`config.mk`:
```
export PLATFORM = ihp-sg13g2
export DESIGN_NAME = control_unit
export DESIGN_NICKNAME = d
export VERILOG_FILES = /design/src/rtl/cpu_defs_pkg.sv /design/src/rtl/reg_select_decoder.sv /design/src/rtl/control_unit.sv
export SDC_FILE = /design/constraint.sdc
export NUM_CORES = 1
export LEC_CHECK = 0
export ABC_CLOCK_PERIOD_IN_PS = 1580
export BUFFER_PORTS_ARGS = -buffer_cell sg13g2_buf_2
export CAP_MARGIN = 25
export CORE_MARGIN = 20
export CORE_UTILIZATION = 45
export CTS_BUF_LIST = sg13g2_buf_8
export DETAILED_ROUTE_END_ITERATION = 6
export GPL_TIMING_DRIVEN = 0
export MAX_ROUTING_LAYER = Metal4
export PLACE_DENSITY_LB_ADDON = 0.1
export SYNTH_ARGS = -nofsm -noshare
export SYNTH_HDL_FRONTEND = slang
export SYNTH_SLANG_ARGS = --single-unit
```
`constraint.sdc`:
```
create_clock -name Clock -period 1.58 [get_ports Clock]
set_clock_uncertainty 0.05 [all_clocks]
set_input_delay 0 -clock Clock [delete_from_list [all_inputs] [get_ports Clock]]
set_output_delay 0 -clock Clock [all_outputs]
set_load 0.1 [all_outputs]
```
`src/rtl/cpu_defs_pkg.sv`:
```
// Shared definitions for the hardwired control sequencer: opcodes, ALU codes,
// FSM state encoding, instruction classes and IR field slices.
package cpu_defs;

   localparam int NREGS  = 16;
   localparam int OPW    = 5;
   localparam int RIDX_W = $clog2(NREGS);

   localparam logic [OPW-1:0] OP_ADD  = 5'b00011;
   localparam logic [OPW-1:0] OP_SUB  = 5'b00100;
   localparam logic [OPW-1:0] OP_AND  = 5'b00101;
   localparam logic [OPW-1:0] OP_OR   = 5'b00110;
   localparam logic [OPW-1:0] OP_ROR  = 5'b00111;
   localparam logic [OPW-1:0] OP_ROL  = 5'b01000;
   localparam logic [OPW-1:0] OP_SHR  = 5'b01001;
   localparam logic [OPW-1:0] OP_SHRA = 5'b01010;
   localparam logic [OPW-1:0] OP_SHL  = 5'b01011;
   localparam logic [OPW-1:0] OP_ADDI = 5'b01100;
   localparam logic [OPW-1:0] OP_ANDI = 5'b01101;
   localparam logic [OPW-1:0] OP_ORI  = 5'b01110;
   localparam logic [OPW-1:0] OP_MUL  = 5'b01111;
   localparam logic [OPW-1:0] OP_DIV  = 5'b10000;
   localparam logic [OPW-1:0] OP_NEG  = 5'b10001;
   localparam logic [OPW-1:0] OP_NOT  = 5'b10010;
   localparam logic [OPW-1:0] OP_NOP  = 5'b11010;
   localparam logic [OPW-1:0] OP_HALT = 5'b11011;

   localparam logic [3:0] ALU_ADD  = 4'b0000;
   localparam logic [3:0] ALU_SUB  = 4'b0001;
   localparam logic [3:0] ALU_SHR  = 4'b0010;
   localparam logic [3:0] ALU_SHRA = 4'b0011;
   localparam logic [3:0] ALU_SHL  = 4'b0100;
   localparam logic [3:0] ALU_ROR  = 4'b0101;
   localparam logic [3:0] ALU_ROL  = 4'b0110;
   localparam logic [3:0] ALU_MUL  = 4'b0111;
   localparam logic [3:0] ALU_DIV  = 4'b1000;
   localparam logic [3:0] ALU_NEG  = 4'b1001;
   localparam logic [3:0] ALU_AND  = 4'b1010;
   localparam logic [3:0] ALU_OR   = 4'b1011;
   localparam logic [3:0] ALU_NOT  = 4'b1100;

   typedef enum logic [3:0] {
      S_RST, S_T0, S_T1, S_T2, S_T3, S_T4, S_T5, S_T6, S_HALT
   } state_t;

   typedef enum logic [2:0] {
      K_BIN, K_IMM, K_UNARY, K_MULDIV, K_NOP, K_HALT, K_ILLEGAL
   } iclass_t;

   // Single-bit strobes and ALU code, grouped so clear can gate them in one place.
   typedef struct packed {
      logic       pc_out, zlow_out, zhigh_out, hi_out, lo_out, mdr_out, c_out;
      logic       mar_in, pc_in, mdr_in, ir_in, y_in, inc_pc, read;
      logic       zlow_in, zhigh_in, hi_in, lo_in;
      logic       run, illegal;
      logic [3:0] operation;
   } ctrl_t;

   function automatic logic [OPW-1:0] ir_op(input logic [31:0] ir);
      return ir[31:27];
   endfunction

   function automatic logic [RIDX_W-1:0] ir_ra(input logic [31:0] ir);
      return ir[26:23];
   endfunction

   function automatic logic [RIDX_W-1:0] ir_rb(input logic [31:0] ir);
      return ir[22:19];
   endfunction

   function automatic logic [RIDX_W-1:0] ir_rc(input logic [31:0] ir);
      return ir[18:15];
   endfunction

   function automatic iclass_t op_class(input logic [OPW-1:0] op);
      case (op)
         OP_ADD, OP_SUB, OP_AND, OP_OR, OP_ROR,
         OP_ROL, OP_SHR, OP_SHRA, OP_SHL:   return K_BIN;
         OP_ADDI, OP_ANDI, OP_ORI:          return K_IMM;
         OP_NEG, OP_NOT:                    return K_UNARY;
         OP_MUL, OP_DIV:                    return K_MULDIV;
         OP_NOP:                            return K_NOP;
         OP_HALT:                           return K_HALT;
         default:                           return K_ILLEGAL;
      endcase
   endfunction

   function automatic logic [3:0] alu_code(input logic [OPW-1:0] op);
      case (op)
         OP_ADD, OP_ADDI: return ALU_ADD;
         OP_SUB:          return ALU_SUB;
         OP_AND, OP_ANDI: return ALU_AND;
         OP_OR, OP_ORI:   return ALU_OR;
         OP_ROR:          return ALU_ROR;
         OP_ROL:          return ALU_ROL;
         OP_SHR:          return ALU_SHR;
         OP_SHRA:         return ALU_SHRA;
         OP_SHL:          return ALU_SHL;
         OP_MUL:          return ALU_MUL;
         OP_DIV:          return ALU_DIV;
         OP_NEG:          return ALU_NEG;
         OP_NOT:          return ALU_NOT;
         default:         return ALU_ADD;
      endcase
   endfunction

endpackage

```
`src/rtl/reg_select_decoder.sv`:
```
// Register index + enable to one-hot select; purely combinational, zero latency.
// No backpressure: output follows inputs every cycle.
module reg_select_decoder
   import cpu_defs::*;
(
   input  logic [RIDX_W-1:0] index,
   input  logic              enable,
   output logic [NREGS-1:0]  onehot
);

   always_comb begin
      onehot = '0;
      if (enable) onehot[index] = 1'b1;
   end

endmodule

```
`src/rtl/control_unit.sv`:
```
// Hardwired control sequencer: fetch, decode IR, one datapath step per Clock.
// Latency binary/imm 6, unary 5, mul/div 7, nop 4 cycles; no backpressure, Stop halts at T0.
module control_unit
   import cpu_defs::*;
(
   input  logic        Clock,
   input  logic        clear,
   input  logic [31:0] IR,
   input  logic        Stop,
   output logic        PCout,
   output logic        Zlowout,
   output logic        Zhighout,
   output logic        HIout,
   output logic        LOout,
   output logic        MDRout,
   output logic        Cout,
   output logic        MARin,
   output logic        PCin,
   output logic        MDRin,
   output logic        IRin,
   output logic        Yin,
   output logic        IncPC,
   output logic        Read,
   output logic        Zin_low,
   output logic        Zin_high,
   output logic        HIin,
   output logic        LOin,
   output logic [15:0] Rout_sel,
   output logic [15:0] Rin_sel,
   output logic [3:0]  operation,
   output logic        Run,
   output logic        Illegal
);

   state_t            state, next_state;
   ctrl_t             ctrl, ctrl_g;
   iclass_t           kind;
   logic [3:0]        alu_op;
   logic [RIDX_W-1:0] rout_idx, rin_idx;
   logic              rout_en, rin_en;
   logic              ir_unused_bits;

   assign kind           = op_class(ir_op(IR));
   assign alu_op         = alu_code(ir_op(IR));
   assign ir_unused_bits = ^IR[14:0];

   always_ff @(posedge Clock) begin
      if (clear) state <= S_RST;
      else       state <= next_state;
   end

   always_comb begin
      next_state = state;
      ctrl       = '0;
      ctrl.run   = (state != S_HALT);
      rout_idx   = '0;
      rout_en    = 1'b0;
      rin_idx    = '0;
      rin_en     = 1'b0;
      case (state)
         S_RST: next_state = S_T0;
         S_T0: begin
            ctrl.pc_out = 1'b1; ctrl.mar_in = 1'b1; ctrl.inc_pc = 1'b1; ctrl.zlow_in = 1'b1;
            next_state  = Stop ? S_HALT : S_T1;
         end
         S_T1: begin
            ctrl.zlow_out = 1'b1; ctrl.pc_in = 1'b1; ctrl.read = 1'b1; ctrl.mdr_in = 1'b1;
            next_state    = S_T2;
         end
         S_T2: begin
            ctrl.mdr_out = 1'b1; ctrl.ir_in = 1'b1;
            next_state   = S_T3;
         end
         S_T3: begin
            next_state = S_T0;
            case (kind)
               K_BIN, K_IMM: begin
                  rout_idx = ir_rb(IR); rout_en = 1'b1; ctrl.y_in = 1'b1;
                  next_state = S_T4;
               end
               K_UNARY: begin
                  rout_idx = ir_rb(IR); rout_en = 1'b1;
                  ctrl.operation = alu_op; ctrl.zlow_in = 1'b1;
                  next_state = S_T4;
               end
               K_MULDIV: begin
                  rout_idx = ir_ra(IR); rout_en = 1'b1; ctrl.y_in = 1'b1;
                  next_state = S_T4;
               end
               K_HALT:    next_state = S_HALT;
               K_ILLEGAL: ctrl.illegal = 1'b1;
               default:   next_state = S_T0;
            endcase
         end
         S_T4: begin
            next_state = S_T5;
            case (kind)
               K_BIN: begin
                  rout_idx = ir_rc(IR); rout_en = 1'b1;
                  ctrl.operation = alu_op; ctrl.zlow_in = 1'b1;
               end
               K_IMM: begin
                  ctrl.c_out = 1'b1; ctrl.operation = alu_op; ctrl.zlow_in = 1'b1;
               end
               K_UNARY: begin
                  ctrl.zlow_out = 1'b1; rin_idx = ir_ra(IR); rin_en = 1'b1;
                  next_state = S_T0;
               end
               K_MULDIV: begin
                  rout_idx = ir_rb(IR); rout_en = 1'b1; ctrl.operation = alu_op;
                  ctrl.zlow_in = 1'b1; ctrl.zhigh_in = 1'b1;
               end
               default: next_state = S_T0;
            endcase
         end
         S_T5: begin
            ctrl.zlow_out = 1'b1;
            if (kind == K_MULDIV) begin
               ctrl.lo_in = 1'b1;
               next_state = S_T6;
            end else begin
               rin_idx = ir_ra(IR); rin_en = 1'b1;
               next_state = S_T0;
            end
         end
         S_T6: begin
            ctrl.zhigh_out = 1'b1; ctrl.hi_in = 1'b1;
            next_state = S_T0;
         end
         S_HALT:  next_state = S_HALT;
         default: next_state = S_RST;
      endcase
   end

   // clear forces every output low combinationally, so the abandoned cycle writes nothing.
   assign ctrl_g = clear ? '0 : ctrl;

   assign PCout     = ctrl_g.pc_out;
   assign Zlowout   = ctrl_g.zlow_out;
   assign Zhighout  = ctrl_g.zhigh_out;
   assign HIout     = ctrl_g.hi_out;
   assign LOout     = ctrl_g.lo_out;
   assign MDRout    = ctrl_g.mdr_out;
   assign Cout      = ctrl_g.c_out;
   assign MARin     = ctrl_g.mar_in;
   assign PCin      = ctrl_g.pc_in;
   assign MDRin     = ctrl_g.mdr_in;
   assign IRin      = ctrl_g.ir_in;
   assign Yin       = ctrl_g.y_in;
   assign IncPC     = ctrl_g.inc_pc;
   assign Read      = ctrl_g.read;
   assign Zin_low   = ctrl_g.zlow_in;
   assign Zin_high  = ctrl_g.zhigh_in;
   assign HIin      = ctrl_g.hi_in;
   assign LOin      = ctrl_g.lo_in;
   assign operation = ctrl_g.operation;
   assign Run       = ctrl_g.run;
   assign Illegal   = ctrl_g.illegal;

   reg_select_decoder u_rout_dec (
      .index  (rout_idx),
      .enable (rout_en & ~clear),
      .onehot (Rout_sel)
   );

   reg_select_decoder u_rin_dec (
      .index  (rin_idx),
      .enable (rin_en & ~clear),
      .onehot (Rin_sel)
   );

endmodule

```
* Word level (Yosys, flattened, before mapping) *
Memory sizes are Yosys's and may differ from the RTL's.
Cells that the tools add are included.

word-level totals
  output and inout port bits = 56
  flip-flop bits (word level) = 4
  bits in writable memories = 0
  ROM bits = 224
  bits of input ports = 35
  latch bits = 0
  word-level logic and storage cells = 77
  memories kept = 2

memories
  name             words  width  rd ports  clocked after Yosys merged registers in  write ports  RTL line            source
  (no name shown)  32     4      1         0                                        0            cpu_defs_pkg.sv:89  case (op)
  (no name shown)  32     3      1         0                                        0            cpu_defs_pkg.sv:76  case (op)

cells by class
  add/sub/neg operators = 0
  reduce and logical (&&, ||, !) cells = 10
  $mul = 0
  equal/unequal tests = 14
  order comparisons = 4
  bitwise operators = 3
  shift operators = 0
  multiplexer cells = 43
  divide/modulo/power cells = 0

operators by type and width
  cell                                                               count
  case mux 4 bit (2 select lines)                                    6
  two-way mux 16 bit                                                 2
  case mux 4 bit (8 select lines)                                    1
  two-way mux 24 bit                                                 1
  two-way mux 4 bit                                                  5
  two-way mux 1 bit                                                  19
  equality test 4 x 3 -> 1 bit, second input constant                4
  less-than comparator 4 x 5 -> 1 bit, second input constant         2
  demux 1 bit (select 4 bit)                                         2
  equality test 4 x 2 -> 1 bit, second input constant                2
  greater-or-equal comparator 4 x 1 -> 1 bit, second input constant  2
  equality test 3 x 2 -> 1 bit, second input constant                2
  equality test 3 bit, second input constant                         2
  two-way mux 3 bit                                                  2
  case mux 1 bit (2 select lines)                                    3
  OR reduction 2 bit                                                 3
  OR reduction 3 bit                                                 2
  equality test 4 x 1 -> 1 bit, second input constant                1
  equality test 4 bit, second input constant                         1
  zero test 4 bit                                                    1
  inequality test 4 bit, second input constant                       1
  OR reduction 4 bit                                                 1
  equality test 3 x 1 -> 1 bit, second input constant                1
  zero test 3 bit                                                    1
  5 further kinds                                                    7

* Depth between registers and ports, before layout *
Gate-level depths: netlist (run 1).
An unclocked memory read counts as a cell.

  word-level depth = 10
  depth in mapped cells = 8
  mapped depth without buffers = 6

* Modules after synthesis *
Synthesis (run 1) repeated with hierarchy kept, for this count alone.

second synthesis, totals
  cells, all modules = 199
  area, all modules = 2107.9 um2

by module, submodules not included
  module                           times used  seq. area each (um2)  area each (um2)  cells each
  control_unit                     1           196.0                 1686.9           153
  reg_select_decoder (u_rout_dec)  1           0.0                   214.1            23
  reg_select_decoder (u_rin_dec)   1           0.0                   206.8            23

* Worst setup path before layout (run 1) *
Ideal clock, no wire load.

  kind = register to output
  from = register state[1]
  to = output port PCin
  data required time = 1.530 ns
  arrival = 2.267 ns
  path slack = -0.737 ns
  cell stages (with the launch flop) = 5
  cells stage by stage = dfrbpq_1 > buf_1 > nand2_1 > nor4_1 > buf_1

between the ends
  longest elaborated chain between the ends = 3

RTL lines
  item                          RTL line             source
  start: declaration            control_unit.sv:35   state_t state, next_state;
  start signal: assignment      control_unit.sv:49   else state <= next_state;
  equality test 4 x 2 -> 1 bit  control_unit.sv:60   case (state)
  two-way mux 2 bit             control_unit.sv:60
  two-way mux 24 bit            control_unit.sv:136  assign ctrl_g = clear ? '0 : ctrl;
  end: declaration              control_unit.sv:18   output logic PCin,

No other way between the ends.

* Worst setup path in the final report (run 1) *
  from = register state[0]
  to = output port Rout_sel[10]

between the ends
  longest elaborated chain between the ends = 7
  elaborated cells between the ends (all ways) = 11
  those cells by class = order compare (2); eq/ne (2); mux (5); bitwise (1); reduce/logical (1)

RTL lines
  item                                                                                                                            RTL line                  source
  equality test 4 x 3 -> 1 bit                                                                                                    control_unit.sv:60
  case mux 4 bit (2 select lines)                                                                                                 control_unit.sv:60
  less-than comparator 4 x 5 -> 1 bit (not written as such) / greater-or-equal comparator 4 x 1 -> 1 bit (equally long branches)  reg_select_decoder.sv:13  if (enable) onehot[index] = 1'b1;
  logical AND 1 bit (not written as such)                                                                                         reg_select_decoder.sv:13
  two-way mux 1 bit (not written as such)                                                                                         reg_select_decoder.sv:13
  demux 1 bit (select 4 bit)                                                                                                      reg_select_decoder.sv:13
  two-way mux 16 bit (*)                                                                                                          reg_select_decoder.sv:13
  end: declaration                                                                                                                control_unit.sv:28        output logic [15:0] Rout_sel,

Every way passes the cells marked *; elsewhere a longest branch is shown, timed or not.

==> summary.txt, run 1 <==
Detailed routing
  – Metal4 WL: 618 um
  – Drt drc: 0
  – Wire per inst: 25.4 um
  – Metal2 wire length: 4590 um
  – Routed vias/inst: 6.14
  – Vias: approximately 2100
  – Antenna viol nets, final: 0
  – DRT iter0 DRCs: 229
  – Uppermost routed layer: Metal4
  – DR WL Metal3: 3390 um
  – Overall routed net length: 8590 um
  – Drt pass-1 iters: 4

Pwr
  – Switching Fraction: 38.5%
  – Seq pwr share: 23.3%
  – Sw power: 256 uW
  – PD cells: 169 nW/um2
  – Peak supply drop: 0.00623 V
  – Leak Pwr: 0.0956 uW
  – Combinational cell fraction of total power: 50.0%
  – Pint: 410 uW
  – Clock power share: 26.7%

Floorplan
  – Row cnt: 18
  – Die Y-Extent: 111 um
  – Die area: 12300 um2
  – Initial core utilization: 47.3%
  – Die Wd: 111 um
  – I/O Pins: 91
  – Core area: 4800 um2
  – Tap Count: 0

Yosys
  – Synth top area share: between 10% and 20%
  – #FFs+latches synth: 4
  – Top cells by area, synth: nor2_1 (15%), dfrbpq_1 (8.6%), nor3_1 (7.2%), o21ai_1 (6.4%), a21oi_1 (5.2%)
  – Count leader, synth: nor2_1
  – Synth Warn #: 1
  – Primary FF master, synth: dfrbpq_1
  – Mapped Cells: 224
  – Seq/Total Area, Yosys: 8.63%
  – Yosys top cell by area: nor2_1
  – Distinct cell type count after synthesis: 34
  – Post-Syn Area per Cell: 10.1 um2
  – Synth top cells by count: nor2_1 (47), nor3_1 (18), o21ai_1 (16)
  – Synth Cell Area: around 2300 um2

Clock tree
  – Clock-pin slew on the worst setup and hold paths: ~0.02 ns
  – H-tree depth: 1
  – Clock Tree Root: buf_8
  – TritonCTS Buffers: 3
  – Total clock sinks: 4
  – TritonCTS clock tree: done
  – Deepest clock path buffer count: 2
  – Worst-Skew Late Latency: 0.12 ns

STA
  – Minimum clock period: ~1.6 ns
  – Max-fanout violation count: 0
  – Final max-slew violation count: 0
  – Slew HR: 90.3%
  – Setup TNS: 0 ns
  – Final hold vios: 0
  – Peak Freq: roughly 0.64 GHz
  – Finish-stage setup viols: 0
  – Final worst-path cycle share: 98.6%
  – Slew @ Worst Pin: 0.244 ns

Worst hold path
  – Hold Path Class: input pin to register

Layout
  – Top flop regs: state: 4 flops
  – Number of flip-flops in the largest register: 4
  – Top reg by flops: state
  – Fin util: 81.9%
  – Share of cells above drive strength 1: approximately two fifths
  – Area delta synth->final: 73.2%
  – Diodes inserted: 0
  – Final net count: 375
  – Fillcell total: 202

Place
  – Gpl congestion: 0.665
  – HPWL Detailed: between 6000 and 7000 um
  – Port bufs: 71

Global route
  – Number of global-route vias before repair: 1852
  – Pin count of the biggest net entering global routing: 9
  – Total gr overflow: 0
  – GRT Total Usage: about 12%
  – First-pass GRT wire length: 11800 um
  – Initial antenna violation count: 0

Job
  – Max-cap violation count: 0

Worst setup path
  – Worst path required time: 1.53 ns
  – Startpoint Class: register
  – Flop2flop setup slack: 0.33 ns
  – Critical path arrival: 1.51 ns
  – Critical Path End Type: primary output
  – Crit Path Max Fanout: 8
  – WS Path Type: register to primary output

Outcome
  – Status: finished, final reports clean
-- power by group through the flow --
stage	clock [uW]	sequential (uW)	combinational (uW)
2_1_floorplan	0	153	216
3_3_place_gp	0	153	277
3_5_place_dp	0	153	292
4_1_cts	180	152	299
6_report	178	155	333
5_1_grt	184	156	352
-- cell families (layout without fill, tap and decap cells) --
logic type | Yosys count | after routing | synth area share [%]
buffers and inverters | 34 | 144 | 13.0
other | 2 | 6 | 0.639
multiplexers | 6 | 6 | 4.87
XOR/XNOR | 1 | 1 | 0.639
flip-flops | 4 | 4 | 8.63
AO/OA/AOI/OAI | 40 | 40 | 17.5
AND/OR/NAND/NOR | 137 | 137 | 54.7
-- metrics by stage --
step / setup WS (ns) / hold slack, ns / instances / instance area [um2] / power (uW)
finish: 0.0219 / 0.0836 / 338 / 3930 / 666
global route: -0.0618 / 0.110 / 338 / 3930 / 692
CTS: 0.0221 / 0.0830 / 329 / 3590 / 631
detailed placement: -0.161 / 0.207 / 312 / 3200 / 445
global placement: 0.00403 / 0.193 / 299 / 3100 / 430
floorplan: -0.411 / 0.0730 / 228 / 2460 / 369
-- area by class of cell --
cell class	count	area [um2]	share of cell area, %
Multi-Input combinational cell	184	1970	50.2
Sequential cell	4	196	4.98
Buffer	20	232	5.90
Tie cell	6	43.5	1.11
Inverter	12	65.3	1.66
Clock buffer	3	70.8	1.80
Timing Repair Buffer	109	1350	34.4
-- layer usage --
metal   track usage, %  vias up
Metal1               -     1011
Metal2            22.2      955
Metal3            12.3      108
Metal4               0        0
Metal5               -        -
-- cell usage in the layout, fill, tap and decap left out, types with 5 or more instances in the layout --
| cell | instances |
|---|---|
| a21oi_1 | 12 |
| nor3_1 | 14 |
| nand2b_1 | 7 |
| nor2_2 | 21 |
| nand2_1 | 8 |
| mux2_1 | 5 |
| o21ai_1 | 16 |
| inv_1 | 12 |
| nor2_1 | 27 |
| or2_1 | 5 |
| nand3b_1 | 5 |
| buf_1 | 36 |
| nand3_1 | 13 |
| a22oi_1 | 6 |
| buf_8 | 30 |
| buf_2 | 50 |
| nor4_2 | 9 |
| buf_4 | 16 |
-- timing repair --
| item | 4_1_cts | 5_1_grt |
|---|---|---|
| pin swaps | 8 | 13 |
| setup buffers | 14 | 11 |
| endpoints found under the setup margin | 36 | 34 |
| hold buffers | 0 | 0 |
| gates resized for setup | 29 | 41 |
-- path summary, 6_finish.rpt --
kind,depth (start not counted),start,end
worst max-delay path,9,state[0]$_SDFF_PP0_,Rout_sel[10]
worst min-delay path,3,Stop,state[3]$_SDFF_PP0_
worst max register to register,9,state[0]$_SDFF_PP0_,state[2]$_SDFF_PP0_
worst min register to register,2,state[3]$_SDFF_PP0_,state[0]$_SDFF_PP0_
-- worst max-delay path: stages (launching register included) --
cell,delay [ns]
dfrbpq_1,0.20
buf_8,0.09
buf_8,0.08
mux2_1,0.16
and3_1,0.09
a22oi_1,0.19
o21ai_1,0.15
nand2b_2,0.20
nor2_2,0.10
buf_8,0.13
Power figures use the tool's default switching activity.
==> run 2, diff against run 1 <==
- CELL_PAD_IN_SITES_DETAIL_PLACEMENT: default -> 1
- CELL_PAD_IN_SITES_GLOBAL_PLACEMENT: default -> 2
- CORE_UTILIZATION: 45 -> 25
==> summary.txt, run 2 (synthesis gave the netlist of run 1 again) <==
Outcome
  – Status: finished, final reports clean

Layout
  – Final Non-Filler Cells: 337 (-0.30%)
  – Final net count: 374 (-0.27%)
  – Number of flip-flops in the largest register: 4 (unchanged)
  – Top reg by flops: state
  – Commonest non-fill, non-tap cells in the layout: buf_2 (50), buf_1 (32), buf_8 (30), nor2_1 (28), nor2_2 (20)
  – Area delta synth->final: 74.8%
  – Share of cells above drive strength 1: 43.0% (+2.2 points)
  – Fin util: 46.0% (-36 points)
  – Top flop regs: state: 4 flops
  – Leading cell type in the layout, fill and taps excluded: buf_2
  – Diodes inserted: 0 (unchanged)

Place
  – Gpl congestion: 0.605 (-8.9%)
  – Dpl cells: 312 (unchanged)
  – Port bufs: 71 (unchanged)
  – HPWL Detailed: 7300 um (+18%)

Clock tree
  – TritonCTS Buffers: 3 (unchanged)
  – Total clock sinks: 4 (unchanged)
  – Clock-pin slew on the worst setup and hold paths: 0.02 ns (about the same)
  – Worst-Skew Late Latency: 0.12 ns (about the same)
  – Clock Tree Root: buf_8
  – H-tree depth: 1 (unchanged)
  – Deepest clock path buffer count: 2 (unchanged)
  – TritonCTS clock tree: done

STA
  – Minimum clock period: 1.48 ns (-0.0757 ns)
  – Finish-stage setup viols: 0 (unchanged)
  – Max-fanout violation count: 0 (unchanged)
  – Slew @ Worst Pin: 0.246 ns (+0.00234 ns)
  – Final worst-path cycle share: 93.8% (-4.8 points)
  – Slew HR: 90.2% (-0.094 points)
  – Final hold vios: 0 (unchanged)
  – Peak Freq: 0.675 GHz (+5.1%)
  – Final max-slew violation count: 0 (unchanged)

Worst setup path
  – Slowest stage delay, CP: 0.21 ns (about the same)
  – Critical-path cell list: buf_2, buf_2, buf_1, nor3_1, o21ai_1, nand4_1, and4_1, buf_1, nand3_1, buf_4, nor2_2, buf_8
  – Startpoint Class: input pin
  – Critical path arrival: 1.43 ns (-0.08 ns)
  – CP top delay family: buffers and inverters
  – WS Path Type: input pin to primary output
  – Critical Path End Type: primary output
  – Worst path required time: 1.53 ns (about the same)
  – Crit Path Max Fanout: 8 (unchanged)
  – WP buf/inv: 6 (+3)
  – CP max-delay cell: and4_1

Pwr
  – Combinational cell fraction of total power: 51.4% (+1.4 points)
  – Sw power: 253 uW (-1.1%)
  – Switching Fraction: 37.6% (-0.81 points)
  – Seq pwr share: 23.1% (-0.2 points)
  – PD cells: 170 nW/um2 (+0.14%)
  – Peak supply drop: 0.00265 V (-57%)
  – Leak Pwr: 0.288 uW (+200%)
  – Pint: 420 uW (+2.4%)
  – Clock power share: 25.6% (-1.1 points)

Detailed routing
  – Wire per inst: 26.9 um (+6.0%)
  – Drt drc: 0 (unchanged)
  – Routed vias/inst: 5.68 (-7.5%)
  – Drt pass-1 iters: 4 (unchanged)
  – DRT iter0 DRCs: 94 (-59%)
  – Vias: 1913 (-7.8%)
  – Antenna viol nets, final: 0 (unchanged)
  – Overall routed net length: 9080 um (+5.7%)

Job
  – Max-cap violation count: 0 (unchanged)

Global route
  – Number of global-route vias before repair: 2091 (+13%)
  – Pin count of the biggest net entering global routing: 9 (unchanged)
  – Initial antenna violation count: 0 (unchanged)
  – GRT Total Usage: 8.97% (-2.6 points)
  – First-pass GRT wire length: 13600 um (+15%)
  – Total gr overflow: 0 (unchanged)

Floorplan
  – Die Wd: 135 um (+22%)
  – I/O Pins: 91 (unchanged)
  – Core area: 8620 um2 (+80%)
  – Die Y-Extent: 135 um (+22%)
  – Tap Count: 0 (unchanged)
  – Initial core utilization: 26.3% (-21 points)
  – Die area: 18300 um2 (+48%)
  – Row cnt: 24 (+6)

Worst hold path
  – Hold Path Class: input pin to register
[run 2: cell types whose count changed in the layout (fill, tap and decap cells not counted), sizes merged]
| cell | change |
|---|---|
| buf | -1 |
[run 2: cell type report]
type	instances	area, um2
clock buffer	3	70.8
inverter	12	65.3
multi-input combinational	184	2000
fill	664	4650
tie	6	43.5
buffer	20	232
timing repair buffer	108	1370
sequential	4	196
[run 2: final timing paths]
| kind | slack [ns] | from | cells past startpoint | endpoint |
|---|---|---|---|---|
| worst min-delay path | 0.09 | Stop | 3 | state[3]$_SDFF_PP0_ |
| worst max register to register | 0.43 | state[0]$_SDFF_PP0_ | 8 | state[2]$_SDFF_PP0_ |
| worst min register to register | 0.48 | state[2]$_SDFF_PP0_ | 4 | state[0]$_SDFF_PP0_ |
| worst max-delay path | 0.1 | IR[29] | 12 | Rout_sel[4] |
[run 2: power groups by stage]
stage               logic, uW  registers (uW)  clock network, uW
floorplan                 216             153                  0
global placement          288             153                  0
detailed placement        300             154                  0
CTS                       308             153                175
global route              368             156                179
finish                    346             155                172
[run 2: repair_timing]
action	in CTS	in global routing
pin swaps	7	13
hold endpoints to repair	0	0
hold buffers	0	0
gates resized for setup	44	31
endpoints found under the setup margin	36	34
setup buffers	17	7
[run 2: tightest hold or removal path, cell delays in order]
cell	delay, ns
buf_2	0.06
a221oi_1	0.07
nor2_1	0.06
[run 2: per-layer routing]
layer	track usage (%)	wire length, um
Metal2	16.6	5060
Metal3	10.0	3900
Metal4	0	112
Metal5	-	0
[run 2: per-stage QoR]
step	power (uW)	area, um2	hold slack, ns	setup TNS (ns)	setup slack (ns)
final	673	3970	0.0931	0	0.0977
after global placement	442	3100	0.221	-0.678	-0.0733
after CTS	636	3720	0.0926	0	0.000327
after detailed placement	454	3200	0.213	-4.52	-0.267
after floorplan	369	2460	0.0730	-1.07	-0.411
after global routing	703	3970	0.0988	-0.0292	-0.0172
==> run 3, diff against run 2 <==
- PLACE_DENSITY_LB_ADDON: 0.1 -> 0.05
==> summary.txt, run 3 (synthesis gave the netlist of run 1 again) <==
Worst hold path
  – Hold Path Class: input pin to register
  – Hold Path Origin: Stop
  – Hold worst-path end: state[3]$_SDFF_PP0_
  – Worst Hold Depth: 3 (unchanged)

Layout
  – Register area: 196 um2 (unchanged)
  – Multi-input logic area: 1960 um2 (-1.5%)
  – Number of flip-flops in the largest register: 4 (unchanged)
  – Top reg by flops: state
  – Diodes inserted: 0 (unchanged)
  – Leading cell type in the layout, fill and taps excluded: buf_2
  – Fin util: 45.3% (-0.74 points)
  – Fillcell total: 674 (+1.5%)
  – Share of cells above drive strength 1: 42.2% (-0.81 points)
  – Final Non-Filler Cells: 334 (-0.89%)
  – Commonest non-fill, non-tap cells in the layout: buf_2 (55), buf_8 (31), nor2_1 (29), buf_1 (28), nor2_2 (19)
  – Top flop regs: state: 4 flops
  – Area delta synth->final: 72.0%
  – Final net count: 371 (-0.80%)

Worst setup path
  – RR Startpoint: state[0]$_SDFF_PP0_
  – Most used cell, CP: buf_8
  – Critical Path End Type: primary output
  – Worst path required time: 1.53 ns (about the same)
  – Reg2reg path depth: 9 (+1)
  – Crit Path Max Fanout: 8 (unchanged)
  – CP max-delay cell: nand2b_2
  – Startpoint Class: register
  – Reg2Reg Capture Point: state[2]$_SDFF_PP0_
  – Flop2flop setup slack: 0.30 ns (-0.13 ns)
  – WS Path Type: register to primary output
  – Critical path arrival: 1.46 ns (+0.03 ns)
  – Critical-path cell list: buf_2, buf_8, mux2_1, and3_1, a22oi_1, o21ai_1, nand2b_2, nor2_2, buf_8
  – Slowest stage delay, CP: 0.19 ns (-0.02 ns)

STA
  – Finish-stage setup viols: 0 (unchanged)
  – Peak Freq: 0.663 GHz (-1.7%)
  – Max-fanout violation count: 0 (unchanged)
  – Final worst-path cycle share: 95.4% (+1.6 points)
  – Hold_ws: 0.0757 ns (-0.0174 ns)
  – Final hold vios: 0 (unchanged)
  – Minimum clock period: 1.51 ns (+0.0256 ns)
  – Slew HR: 89.5% (-0.72 points)
  – Final max-slew violation count: 0 (unchanged)
  – Slew @ Worst Pin: 0.264 ns (+0.0182 ns)

Clock tree
  – H-tree depth: 1 (unchanged)
  – Clock Tree Root: buf_8
  – Hold Buf Count CTS: 0 (unchanged)
  – Clock-pin slew on the worst setup and hold paths: 0.02 ns (about the same)
  – TritonCTS clock tree: done
  – Worst-Skew Late Latency: 0.12 ns (about the same)
  – Deepest clock path buffer count: 2 (unchanged)
  – TritonCTS Buffers: 3 (unchanged)
  – Total clock sinks: 4 (unchanged)

Detailed routing
  – Drt drc: 0 (unchanged)
  – Routed vias/inst: 5.86 (+3.2%)
  – Drt pass-1 iters: 4 (unchanged)
  – DRT iter0 DRCs: 83 (-12%)
  – Overall routed net length: 9150 um (+0.82%)
  – Vias: 1957 (+2.3%)
  – Antenna viol nets, final: 0 (unchanged)
  – Wire per inst: 27.4 um (+1.7%)

Global route
  – Pin count of the biggest net entering global routing: 9 (unchanged)
  – Grt Metal2 use: 15.5% (-1.1 points)
  – Initial antenna violation count: 0 (unchanged)
  – First-pass GRT wire length: 13300 um (-2.2%)
  – GRT Total Usage: 8.84% (-0.13 points)
  – Metal3 Resource Use GR: 10.5% (+0.49 points)
  – Total gr overflow: 0 (unchanged)
  – Number of global-route vias before repair: 2026 (-3.1%)
  – Busiest layer in global routing: Metal2
  – Global-route track usage on Metal4: 0% (unchanged)

Place
  – Gpl congestion: 0.582 (-3.8%)
  – Port bufs: 71 (unchanged)
  – HPWL Detailed: 7370 um (+0.93%)
  – Dpl cells: 312 (unchanged)

Floorplan
  – Die Y-Extent: 135 um (unchanged)
  – Die area: 18300 um2 (unchanged)
  – Initial core utilization: 26.3% (unchanged)
  – Row cnt: 24 (unchanged)
  – Die Wd: 135 um (unchanged)
  – Tap Count: 0 (unchanged)
  – I/O Pins: 91 (unchanged)
  – Core area: 8620 um2 (unchanged)

Pwr
  – Final Power: 660 uW (-2.0%)
  – PD cells: 169 nW/um2 (-0.39%)
  – Leak Pwr: 0.291 uW (+0.74%)
  – Peak supply drop: 0.00294 V (+11%)

Job
  – Max-cap violation count: 0 (unchanged)

Outcome
  – Status: finished, final reports clean
==> run 3: critical path, delay by kind of cell (launching register included) <==
family,cells,cell delay (ns)
AOI/OAI and AO/OA,2,0.29
buffers and inverters,3,0.33
DFF,1,0.18
muxes,1,0.16
and+or+nand+nor,3,0.39
==> run 3: repair_timing <==
action,4_1_cts,5_1_grt
pin swaps,9,14
setup buffers,13,7
endpoints found under the setup margin,36,36
gates resized for setup,31,39
==> run 3: per-stage QoR <==
stage               area, um2  TNS [ns]  setup WS [ns]
CTS                      3590         0        0.00230
global route             3910   -0.0669        -0.0365
finish                   3910         0         0.0721
detailed placement       3200     -3.72         -0.198
global placement         3100    -0.781        -0.0620
floorplan                2460     -1.07         -0.411
==> run 3: report_power, final <==
part	switching (uW)	total (uW)	internal, uW
Sequential	2.48	153	150
Clock	40.8	180	139
Combinational	212	328	116
==> run 3: area by class of cell <==
cell class / count / area share (%)
Multi-Input combinational cell: 184 / 50.3
Timing Repair Buffer: 104 / 34.1
Buffer: 21 / 5.95
Sequential cell: 4 / 5.02
Clock buffer: 3 / 1.81
Inverter: 12 / 1.67
Tie cell: 6 / 1.11
==> run 3: worst max path at each step <==
| stage | from | end | slack, ns |
|---|---|---|---|
| after floorplan | state[2]$_SDFF_PP0_ | MARin | -0.41 |
| after global placement | state[2]$_SDFF_PP0_ | Rout_sel[1] | -0.06 |
| after detailed placement | state[2]$_SDFF_PP0_ | Rout_sel[7] | -0.20 |
| after CTS | state[2]$_SDFF_PP0_ | Rin_sel[6] | 0.002 |
| after global routing | state[1]$_SDFF_PP0_ | Rin_sel[1] | -0.04 |
| final | state[0]$_SDFF_PP0_ | Rout_sel[12] | 0.07 |
==> run 3: routing by layer <==
metal	routed length (um)	part of all wire (%)
Metal2	4930	54
Metal3	4190	46
Metal4	27	0.30
Metal5	0	0
